**src/rtl/hazard_stall_ctrl.sv**
```systemverilog
`default_nettype none
// ============================================================================
// Module      : hazard_stall_ctrl
// Description : Pipeline stall/flush sequencing for the 5-stage MIPS-Lite core,
//               including the multi-cycle DIVU sequencer and a stall counter.
// Revision    : 1.0 - initial release
// ============================================================================
module hazard_stall_ctrl #(
    parameter int DIV_CYCLES = 32,
    parameter int CNT_W      = 16
) (
    input  logic             clk,
    input  logic             rst,
    input  logic [4:0]       id_rs,
    input  logic [4:0]       id_rt,
    input  logic             id_uses_rt,
    input  logic             id_div_start,
    input  logic             id_reads_hilo,
    input  logic             ex_mem_read,
    input  logic [4:0]       ex_rt,
    input  logic             ex_branch_taken,
    output logic             pc_en,
    output logic             ifid_en,
    output logic             ifid_flush,
    output logic             idex_flush,
    output logic             div_start,
    output logic             div_busy,
    output logic             hilo_wr,
    output logic [CNT_W-1:0] stall_cnt
);

    localparam int               CW        = $clog2(DIV_CYCLES);
    localparam logic [CW-1:0]    CNT_INIT  = CW'(DIV_CYCLES - 1);
    localparam logic [CW-1:0]    CNT_LAST  = CW'(1);
    localparam logic [CNT_W-1:0] STALL_MAX = '1;

    typedef enum logic [1:0] {
        IDLE     = 2'd0,
        DIV_RUN  = 2'd1,
        DIV_DONE = 2'd2
    } state_t;

    state_t           state_q, state_d;
    logic [CW-1:0]    cnt_q, cnt_d;
    logic [CNT_W-1:0] stall_cnt_q, stall_cnt_d;

    logic w_load_use;
    logic w_div_hz;

    always_comb begin
        w_load_use = ex_mem_read && (ex_rt != 5'd0) &&
                     ((ex_rt == id_rs) || (id_uses_rt && (ex_rt == id_rt)));
        w_div_hz   = (state_q != IDLE) && (id_div_start || id_reads_hilo);
    end

    // Branch flush outranks any stall: the ID instruction is wrong-path anyway.
    always_comb begin
        pc_en      = 1'b1;
        ifid_en    = 1'b1;
        ifid_flush = 1'b0;
        idex_flush = 1'b0;
        if (ex_branch_taken) begin
            ifid_flush = 1'b1;
            idex_flush = 1'b1;
        end else if (w_load_use || w_div_hz) begin
            pc_en      = 1'b0;
            ifid_en    = 1'b0;
            idex_flush = 1'b1;
        end
    end

    // The start cycle counts as busy: the divider latches its operands there,
    // so busy spans DIV_CYCLES+1 cycles and hilo_wr lands DIV_CYCLES after start.
    always_comb begin
        state_d   = state_q;
        cnt_d     = cnt_q;
        div_start = 1'b0;
        div_busy  = 1'b0;
        hilo_wr   = 1'b0;
        case (state_q)
            IDLE: begin
                if (id_div_start && !ex_branch_taken && !w_load_use) begin
                    div_start = 1'b1;
                    div_busy  = 1'b1;
                    cnt_d     = CNT_INIT;
                    state_d   = DIV_RUN;
                end
            end
            DIV_RUN: begin
                div_busy = 1'b1;
                cnt_d    = cnt_q - CW'(1);
                if (cnt_q == CNT_LAST) begin
                    state_d = DIV_DONE;
                end
            end
            DIV_DONE: begin
                div_busy = 1'b1;
                hilo_wr  = 1'b1;
                state_d  = IDLE;
            end
            default: begin
                state_d = IDLE;
            end
        endcase
    end

    always_comb begin
        stall_cnt_d = stall_cnt_q;
        if (!pc_en && (stall_cnt_q != STALL_MAX)) begin
            stall_cnt_d = stall_cnt_q + CNT_W'(1);
        end
    end

    always_ff @(posedge clk) begin
        if (rst) begin
            state_q     <= IDLE;
            cnt_q       <= '0;
            stall_cnt_q <= '0;
        end else begin
            state_q     <= state_d;
            cnt_q       <= cnt_d;
            stall_cnt_q <= stall_cnt_d;
        end
    end

    assign stall_cnt = stall_cnt_q;

endmodule
`default_nettype wire

```
**config.mk**
```make
export PLATFORM = asap7
export DESIGN_NAME = hazard_stall_ctrl
export DESIGN_NICKNAME = d
export VERILOG_FILES = /design/src/rtl/hazard_stall_ctrl.sv
export SDC_FILE = /design/constraint.sdc
export NUM_CORES = 1
export LEC_CHECK = 0
export ABC_AREA = 0
export BUFFER_PORTS_ARGS = -buffer_cell BUFx3_ASAP7_75t_R
export CORE_MARGIN = 1.5
export CORE_UTILIZATION = 45
export CORNER = WC
export DETAILED_ROUTE_END_ITERATION = 8
export PLACE_DENSITY = 0.8
export SLEW_MARGIN = 20
export SYNTH_ARGS = -nofsm -noshare
export SYNTH_HDL_FRONTEND = slang
export SYNTH_SLANG_ARGS = --single-unit
```
**constraint.sdc**
```tcl
# times in ps, capacitances in fF
create_clock -name clk -period 554 [get_ports clk]
set_input_delay 55.4 -clock clk [delete_from_list [all_inputs] [get_ports clk]]
set_output_delay 55.4 -clock clk [all_outputs]
set_load 10 [all_outputs]
```
==> impl_results.md, run 1 <==
* Status: complete, no violations
* Row cnt at 24
* NumNets Final at 236
* Final period utilization at 0.854
* Post_cts resized at 0
* Most frequent CP cell: OA211x2
* Lkg Pwr at 334 nW
* Drt drc at 0
* Max Cap Viol at 0
* Synth Register Bits at 23
* DRT M2 WL at 149 µm
* Tmin final at 473 ps
* ANT nets after route at 0
* Final Slew Violations at 0
* Clk buf depth at 2
* Reg2Reg Depth at 6
* Post-Route WL at 410 µm
* Post-synthesis cell type count at 29
* Worst R2R Start: stall_cnt[0]
* PwrDens at 3310 nW/µm²
* Number of global-route vias before repair at 1595
* Worst setup path endpoint: stall_cnt[10]
* IO Port Bufs at 44
* Core area at 44.1 µm²
* Gr ovfl total at 0
* Mean Syn Cell Area at 0.120 µm²
* Clk slew on worst S/H paths at 64 ps
* Antenna cells at 0
* TritonRoute pass-1 iters at 2
* Final GP Congestion at 0.498
* Worst rel slew slack at 0.375
* R2R Setup Slk at 81 ps
* Crit path max-delay cell type: DFFHQNx1
* Routed wl M4 at 22 µm
* Peak VDD IR at 0.849 mV
* Total GRT Usage at 0.0526
* Worst Setup Start Kind: flip-flop
* Via count at 1638
* Syn_nets at 199
* 1st-iter DRT viols at 47
* Reg-to-Reg End: stall_cnt[10]
* Uppermost layer routed: M5
* CP max stage delay at 110 ps
* Die Area at 97.2 µm²
* Largest net degree at the start of global routing at 23
* Clk sinks at 23
* Hold crit path type: input port to flip-flop
* CP required at 608 ps
* M3 WL post-DR at 206 µm
* IO Pins at 45
* Arrival time at the worst endpoint at 527 ps
* Insertion delay to the later sink of the worst-skew pair at 74 ps
* DIE WIDTH at 9.86 µm
* Worst-case hold slack at 13.1 ps
* Final Setup Violations at 0
* Slew at the pin with the worst max-slew slack at 200 ps
* Hold Path Origin: ex_branch_taken
* Crit end category: flip-flop
* Vias per cell at 6.28
* Finished Cell Area at 25.7 µm²
* Ordered cell list for the critical path: OR4x2 -> OR3x1 -> OA211x2 -> AND2x4 -> NAND2x1 -> OA211x2
* Critical path class: flip-flop to flip-flop
* Cells after Synth at 177
* Final HPWL DP at 335 µm
* CTS buffer count at 3
* CTS tree: built
* H-tree Lvls at 1
* Setup TNS at 0 ps
* Leading area contributor after synthesis: DFFHQNx1
* Setup Skew at 9.39 ps
* Fillers at 275
* RSZ-0062 raised after global routing: false
* CP Launch Point: stall_cnt[0]
* Vert. Die Dim at 9.86 µm
* Placed instance area at 25.3 µm²
* Wire per inst at 1.57 µm
* First-pass GRT wire length at 682 µm
* Synth top area cells: DFFHQNx1 32%, XNOR2x2 8.3%, OA211x2 6.6%
* Share of cells above drive strength 1 at 0.423
* Seq/Total Area, Yosys at 0.317
* Hold violation total from the final report at 0
* Mapped Area at 21.2 µm²
* P&R area growth vs syn at 21.6%
* FMAX at 2.11 GHz
* Clk root buf: BUFx2
* Max FO, Critical Path at 22
* Yosys top cell area share at 0.317
* Initial Util at 0.480
* Syn. warnings at 1
-- routing by layer --
layer  track usage  vias up
M1               -      667
M2           0.103      841
M3           0.109       91
M4          0.0199       39
M5          0.0231        0
M6               0        0
M7               0        -
-- final cells by class --
cell class | instances | area, µm² | share of cell area
Sequential cell | 23 | 6.71 | 0.260
Inverter | 28 | 1.22 | 0.0476
Tap cell | 48 | 1.40 | 0.0544
Clock buffer | 4 | 0.423 | 0.0164
Multi-Input combinational cell | 112 | 12.0 | 0.466
Timing Repair Buffer | 46 | 3.99 | 0.155
-- what timing repair did --
| item | 4_1_cts | 5_1_grt |
|---|---|---|
| endpoints found under the hold margin | 1 | 0 |
| hold buffers | 1 | 0 |
| setup buffers | 0 | 0 |
-- sequential cells by signal, summed over array words and instances, names as in the netlist --
name,cells
cnt_q,5
state_q,2
stall_cnt,16
-- critical path: cells and delay by family, from the launching register on --
kind | cells | cell delay (ps)
and+or+nand+nor | 4 | 240
DFF | 1 | 110
AOI/OAI and AO/OA | 2 | 103
-- placed cells by master (no fill, tap or decap), types with 5 or more instances in the layout --
cell type,instances
NOR2x1,6
AO21x1,14
INVx1,28
OA211x2,12
OR3x1,5
BUFx3,44
AND2x2,7
AND3x1,14
XNOR2x2,11
BUFx2,5
NAND2x1,13
DFFHQNx1,23
-- report_power, final --
part           switching, W  total [W]  internal (W)
logic             0.0000105  0.0000212     0.0000105
clock network     0.0000116  0.0000219     0.0000103
registers        0.00000155  0.0000421     0.0000405
total             0.0000237  0.0000853     0.0000613
-- cell usage after synthesis (all sizes together) --
cell type,count
OA211,12
AO32,1
NAND2,13
OR3,5
XNOR2,11
AND4,4
AND2,8
OR4,4
DFFHQN,23
NAND3,1
OA21,1
AO221,1
NOR3,1
OR5,3
AO31,2
AOI21,4
AND3,14
BUF,14
INV,28
AO21,14
AO22,1
AND5,2
OR2,4
NOR2,6
-- kinds of logic (layout without fill, tap and decap cells) --
| group | count (synthesis) | count (layout) | share of synthesized area |
|---|---|---|---|
| buffers and inverters | 42 | 78 | 0.116 |
| AO/OA/AOI/OAI | 36 | 36 | 0.191 |
| XOR/XNOR | 11 | 11 | 0.0833 |
| AND/OR/NAND/NOR | 65 | 65 | 0.292 |
| flip-flops | 23 | 23 | 0.317 |
-- how the worst min path moves through the flow --
stage / endpoint / slack (ps) / depth (start not counted)
3_5_place_dp: stall_cnt[15] / 84 / 2
3_3_place_gp: stall_cnt[15] / 82 / 1
4_1_cts: stall_cnt[15] / 12 / 3
2_1_floorplan: stall_cnt[15] / 47 / 1
5_1_grt: stall_cnt[15] / 10 / 3
6_report: stall_cnt[15] / 13 / 3
-- metrics by stage --
stage / std cells / total power (W) / util / worst slack, ps
floorplan: 177 / 0.0000605 / - / 75.7
global placement: 256 / 0.0000647 / 0.573 / 88.3
detailed placement: 256 / 0.0000648 / 0.573 / 86.4
CTS: 261 / 0.0000856 / 0.584 / 79.9
global route: 261 / 0.0000876 / 0.584 / 64.4
finish: 261 / 0.0000853 / 0.584 / 80.9
(Power assumes the default switching activity.)
==> inputs of run 2 (changes only) <==
--- a/config.mk
+++ b/config.mk
@@ -7,11 +7,12 @@
 export LEC_CHECK = 0
 export ABC_AREA = 0
 export BUFFER_PORTS_ARGS = -buffer_cell BUFx3_ASAP7_75t_R
+export CAP_MARGIN = 40
 export CORE_MARGIN = 1.5
 export CORE_UTILIZATION = 45
 export CORNER = WC
 export DETAILED_ROUTE_END_ITERATION = 8
-export PLACE_DENSITY = 0.8
+export PLACE_DENSITY = 0.81
 export SLEW_MARGIN = 20
 export SYNTH_ARGS = -nofsm -noshare
 export SYNTH_HDL_FRONTEND = slang
==> run 2 against run 1 <==
Register-to-register slack got worse by 4 ps. Design area unchanged. Combinational power about the same. Flip-flop and latch count unchanged. Non-clock buffer count did not move. Sequential share of layout area is the same. Via count is 2.2% lower. Total power is 0.29% lower. Clock power hardly changed. Cell count is the same. Critical path type unchanged. Largest power group unchanged. Highest routed layer unchanged.
==> impl_results.md, run 2 (synthesis gave the netlist of run 1 again) <==
* CTS tree: built
* FMAX at 2.10 GHz
* Highest-count cells in the layout ignoring fill and taps: 44 x BUFx3, 28 x INVx1, 23 x DFFHQNx1, 14 x AND3x1, 14 x AO21x1
* Setup Skew at 6.94 ps
* Share of cells above drive strength 1 at 0.423
* IO Pins at 45
* Reg-to-Reg End: stall_cnt[10]
* Vias per cell at 6.14
* CP bufs+invs at 0
* Hold Path Origin: ex_branch_taken
* Clk sinks at 23
* Hold crit path type: input port to flip-flop
* Vert. Die Dim at 9.86 µm
* FF+latch area at 6.71 µm²
* M3 WL post-DR at 206 µm
* Final HPWL DP at 334 µm
* 1st-iter DRT viols at 35
* CTS buffer count at 3
* RSZ-0062 raised after global routing: false
* CP required at 612 ps
* P&R area growth vs syn at 21.6%
* IO Port Bufs at 44
* Final Setup Violations at 0
* Reg2Reg Depth at 6
* Hold violation total from the final report at 0
* Max Cap Viol at 0
* Row cnt at 24
* Final GP Congestion at 0.506
* Number of global-route vias before repair at 1493
* Via count at 1602
* Most frequent CP cell: OA211x2
* Slew at the pin with the worst max-slew slack at 199 ps
* Crit path max-delay cell type: DFFHQNx1
* Antenna cells at 0
* Final period utilization at 0.861
* Commonest non-fill, non-tap cell in the layout: BUFx3
* Crit end category: flip-flop
* Worst rel slew slack at 0.380
* Worst Setup Start Kind: flip-flop
* CP max stage delay at 112 ps
* Post_cts resized at 0
* Gr ovfl total at 0
* Clk root buf: BUFx2
* Arrival time at the worst endpoint at 535 ps
* Endpoint, Worst Hold: stall_cnt[15]
* Max FO, Critical Path at 22
* Post-Route WL at 410 µm
* Largest net degree at the start of global routing at 23
* Largest register FFs at 16
* First-pass GRT wire length at 660 µm
* Fillers at 259
* PwrDens at 3300 nW/µm²
* H-tree Lvls at 1
* Status: complete, no violations
* Lkg Pwr at 334 nW
* Multi-input gate area at 12.0 µm²
* Clk slew on worst S/H paths at 60 ps
* Wire per inst at 1.57 µm
* Peak VDD IR at 0.885 mV
* Worst-case hold slack at 15.1 ps
* Worst R2R Start: stall_cnt[0]
* Insertion delay to the later sink of the worst-skew pair at 72 ps
* Setup bufs post-CTS at 0
* R2R Setup Slk at 77 ps
* Critical path class: flip-flop to flip-flop
* Routed wl M4 at 34 µm
* Setup TNS at 0 ps
* Die Area at 97.2 µm²
* Drt drc at 0
* Tmin final at 477 ps
* Hold Crit Depth at 3
* DRT M2 WL at 141 µm
* Cts hold-fix bufs at 1
* TritonRoute pass-1 iters at 4
* DIE WIDTH at 9.86 µm
* Ordered cell list for the critical path: OR4x2 -> OR3x1 -> OA211x2 -> AND2x4 -> NAND2x1 -> OA211x2
* Core area at 44.1 µm²
* NumNets Final at 236
* Final Slew Violations at 0
* Family with the most delay on the worst path: simple AND/OR/NAND/NOR gates
* ANT nets after route at 0
* Initial Util at 0.480
* Total GRT Usage at 0.0515
* Clk buf depth at 2
run 2: cell counts in the layout (fill, tap and decap cells not counted):
No cell type changed its count.
run 2: worst max path at each step:
stage          slack (ps)          from  cells after the start             to
2_1_floorplan          76  stall_cnt[9]                      8  stall_cnt[10]
3_3_place_gp           87  stall_cnt[0]                      6  stall_cnt[11]
3_5_place_dp           81  stall_cnt[0]                      6  stall_cnt[11]
4_1_cts                76  stall_cnt[0]                      6  stall_cnt[11]
5_1_grt                62    state_q[0]                      5       div_busy
6_report               77  stall_cnt[0]                      6  stall_cnt[10]
run 2: through the flow:
| step | utilization | instance area (µm²) | total power (W) | setup slack (ps) | std cells |
|---|---|---|---|---|---|
| floorplan | - | 21.2 | 0.0000605 | 75.7 | 177 |
| global placement | 0.573 | 25.3 | 0.0000648 | 87.2 | 256 |
| detailed placement | 0.573 | 25.3 | 0.0000648 | 81.5 | 256 |
| CTS | 0.584 | 25.7 | 0.0000856 | 76.2 | 261 |
| global route | 0.584 | 25.7 | 0.0000875 | 62.5 | 261 |
| finish | 0.584 | 25.7 | 0.0000850 | 77.0 | 261 |
run 2: power by group:
group          switching (W)  internal [W]   total, W  leakage (nW)
Sequential        0.00000159     0.0000405  0.0000422          59.7
Combinational      0.0000104     0.0000105  0.0000212           268
Clock              0.0000114     0.0000103  0.0000217          7.07
Total              0.0000234     0.0000613  0.0000850           334
run 2: worst min-delay path, cell delays in order:
cell	delay [ps]
BUFx3	24
OR4x2	26
AOI21x1	12
run 2: routing by layer:
layer  part of all wire  up-vias  track usage
M1                    -      667            -
M2                 0.34      810        0.104
M3                 0.50       91        0.105
M4                0.083       34       0.0190
M5                0.066        0       0.0210
M6                    0        0            0
M7                    0        -            0
run 2: cell type report:
type	count	area share
multi-input cells	112	0.466
flip-flops and latches	23	0.260
repair buffers	46	0.155
well taps	48	0.0544
inverters	28	0.0476
clock buffers	4	0.0164
==> inputs of run 3 (changes only) <==
--- a/config.mk
+++ b/config.mk
@@ -6,13 +6,13 @@
 export NUM_CORES = 1
 export LEC_CHECK = 0
 export ABC_AREA = 0
-export BUFFER_PORTS_ARGS = -buffer_cell BUFx3_ASAP7_75t_R
 export CAP_MARGIN = 40
 export CORE_MARGIN = 1.5
 export CORE_UTILIZATION = 45
 export CORNER = WC
 export DETAILED_ROUTE_END_ITERATION = 8
-export PLACE_DENSITY = 0.81
+export DONT_BUFFER_PORTS = 1
+export PLACE_DENSITY = 0.72
 export SLEW_MARGIN = 20
 export SYNTH_ARGS = -nofsm -noshare
 export SYNTH_HDL_FRONTEND = slang
==> run 3 against run 2 <==
Flip-flop and latch count stayed put. Total power fell by 11%. Sequential share of layout area up 4.3 points. Sequential power about the same. Cell count fell by 15%. Non-clock buffer count fell by 39. Global-route usage about the same. Critical path type unchanged. Critical endpoint unchanged. Largest cell class unchanged. Highest routed layer unchanged.
==> impl_results.md, run 3 (synthesis gave the netlist of run 1 again) <==
* Clk buf depth at 2
* Setup bufs post-CTS at 0
* Tmin final at 476 ps
* PwrDens at 3400 nW/µm²
* Lkg Pwr at 246 nW
* Max Cap Viol at 0
* CP max stage delay at 111 ps
* M3 Track Usage GR at 0.0966
* Die Area at 97.2 µm²
* Critical path class: flip-flop to flip-flop
* Family with the most delay on the worst path: simple AND/OR/NAND/NOR gates
* Gr busiest metal: M2
* Peak VDD IR at 0.682 mV
* Commonest non-fill, non-tap cell in the layout: INVx1
* Core area at 44.1 µm²
* Final GP Congestion at 0.518
* Slew at the pin with the worst max-slew slack at 200 ps
* Vert. Die Dim at 9.86 µm
* CTS buffer count at 3
* Share of cells above drive strength 1 at 0.293
* Arrival time at the worst endpoint at 527 ps
* Gr ovfl total at 0
* Number of global-route vias before repair at 1445
* Final period utilization at 0.859
* IO Pins at 45
* Worst Setup Start Kind: flip-flop
* Final Slew Violations at 0
* IO Port Bufs at 0
* Crit end category: flip-flop
* Wire per inst at 1.81 µm
* Worst rel slew slack at 0.376
* Row cnt at 24
* CTS tree: built
* Ordered cell list for the critical path: OR4x2 -> OR3x1 -> OA211x2 -> AND2x4 -> NAND2x1 -> OA211x2
* NumNets Final at 197
* Cts hold-fix bufs at 2
* GR Util M4 at 0.0368
* Largest net degree at the start of global routing at 23
* Largest register FFs at 16
* Antenna cells at 0
* CP bufs+invs at 0
* CP required at 605 ps
* Insertion delay to the later sink of the worst-skew pair at 72 ps
* Max FO, Critical Path at 22
* Most frequent CP cell: OA211x2
* 1st-iter DRT viols at 24
* Clk sinks at 23
* Final HPWL DP at 330 µm
* Drt drc at 0
* TritonRoute pass-1 iters at 2
* Crit path max-delay cell type: DFFHQNx1
* Setup TNS at 0 ps
* Finished Core Util at 0.502
* DIE WIDTH at 9.86 µm
* Post-Route WL at 401 µm
* Hold crit path type: input port to flip-flop
* Via count at 1492
* GRT M2 Usage at 0.0983
* Clk root buf: BUFx2
* P&R area growth vs syn at 4.55%
* ANT nets after route at 0
* Final Setup Violations at 0
* Initial Util at 0.480
* Vias per cell at 6.72
* Hold violation total from the final report at 0
* Status: complete, no violations
* Setup Skew at 6.44 ps
* Highest-count cells in the layout ignoring fill and taps: 28 x INVx1, 23 x DFFHQNx1, 14 x AND3x1, 14 x AO21x1, 13 x NAND2x1
* Total GRT Usage at 0.0512
* RSZ-0062 raised after global routing: false
* H-tree Lvls at 1
* First-pass GRT wire length at 650 µm
* Post_cts resized at 0
* Clk slew on worst S/H paths at 58 ps
* FMAX at 2.10 GHz
run 3: cell types whose count changed in the layout (fill, tap and decap cells not counted):
cell,previous run,this run
BUFx10,1,0
BUFx2,5,11
BUFx3,44,0
run 3: worst register-to-register path, stage by stage (launching register included):
cell and delay [ps]:
DFFHQNx1 111, OR4x2 81, OR3x1 60, OA211x2 55, AND2x4 52, NAND2x1 48
OA211x2 49
run 3: where the power goes:
group / switching, W / leakage, nW / internal [W]
combinational: 0.00000864 / 182 / 0.00000727
clock: 0.0000113 / 3.77 / 0.00000574
sequential: 0.00000159 / 59.7 / 0.0000405
total: 0.0000215 / 246 / 0.0000535
run 3: metrics by stage:
| step | cell area [µm²] | std cells | power (W) | hold slack (ps) | worst slack, ps |
|---|---|---|---|---|---|
| after floorplan | 21.2 | 177 | 0.0000605 | 46.7 | 75.7 |
| after global placement | 21.7 | 216 | 0.0000595 | 48.5 | 103 |
| after detailed placement | 21.7 | 216 | 0.0000597 | 49.0 | 89.4 |
| after CTS | 22.1 | 222 | 0.0000757 | 5.00 | 80.8 |
| after global routing | 22.1 | 222 | 0.0000777 | 3.70 | 66.2 |
| final | 22.1 | 222 | 0.0000753 | 6.97 | 78.1 |
run 3: worst paths after layout:
| kind | startpoint | to | slack [ps] | cells past startpoint |
|---|---|---|---|---|
| hold / removal | rst | cnt_q[4] | 7 | 3 |
| setup reg to reg | stall_cnt[0] | stall_cnt[10] | 78 | 6 |
| hold reg to reg | stall_cnt[5] | stall_cnt[5] | 82 | 1 |
| setup / recovery | stall_cnt[0] | stall_cnt[10] | 78 | 6 |
run 3: cell type report:
type / instances / area, µm²
clock buffer: 4 / 0.292
fill: 237 / 22.0
inverter: 28 / 1.22
multi-input combinational: 112 / 12.0
sequential: 23 / 6.71
tap: 48 / 1.40
timing repair buffer: 7 / 0.510
run 3: metal layers:
metal	wire [µm]	part of all wire	vias up
M3	183	0.46	82
M1	-	-	589
M7	0	0	-
M6	0	0	0
M4	60	0.15	17
M2	143	0.36	804
M5	14	0.035	0
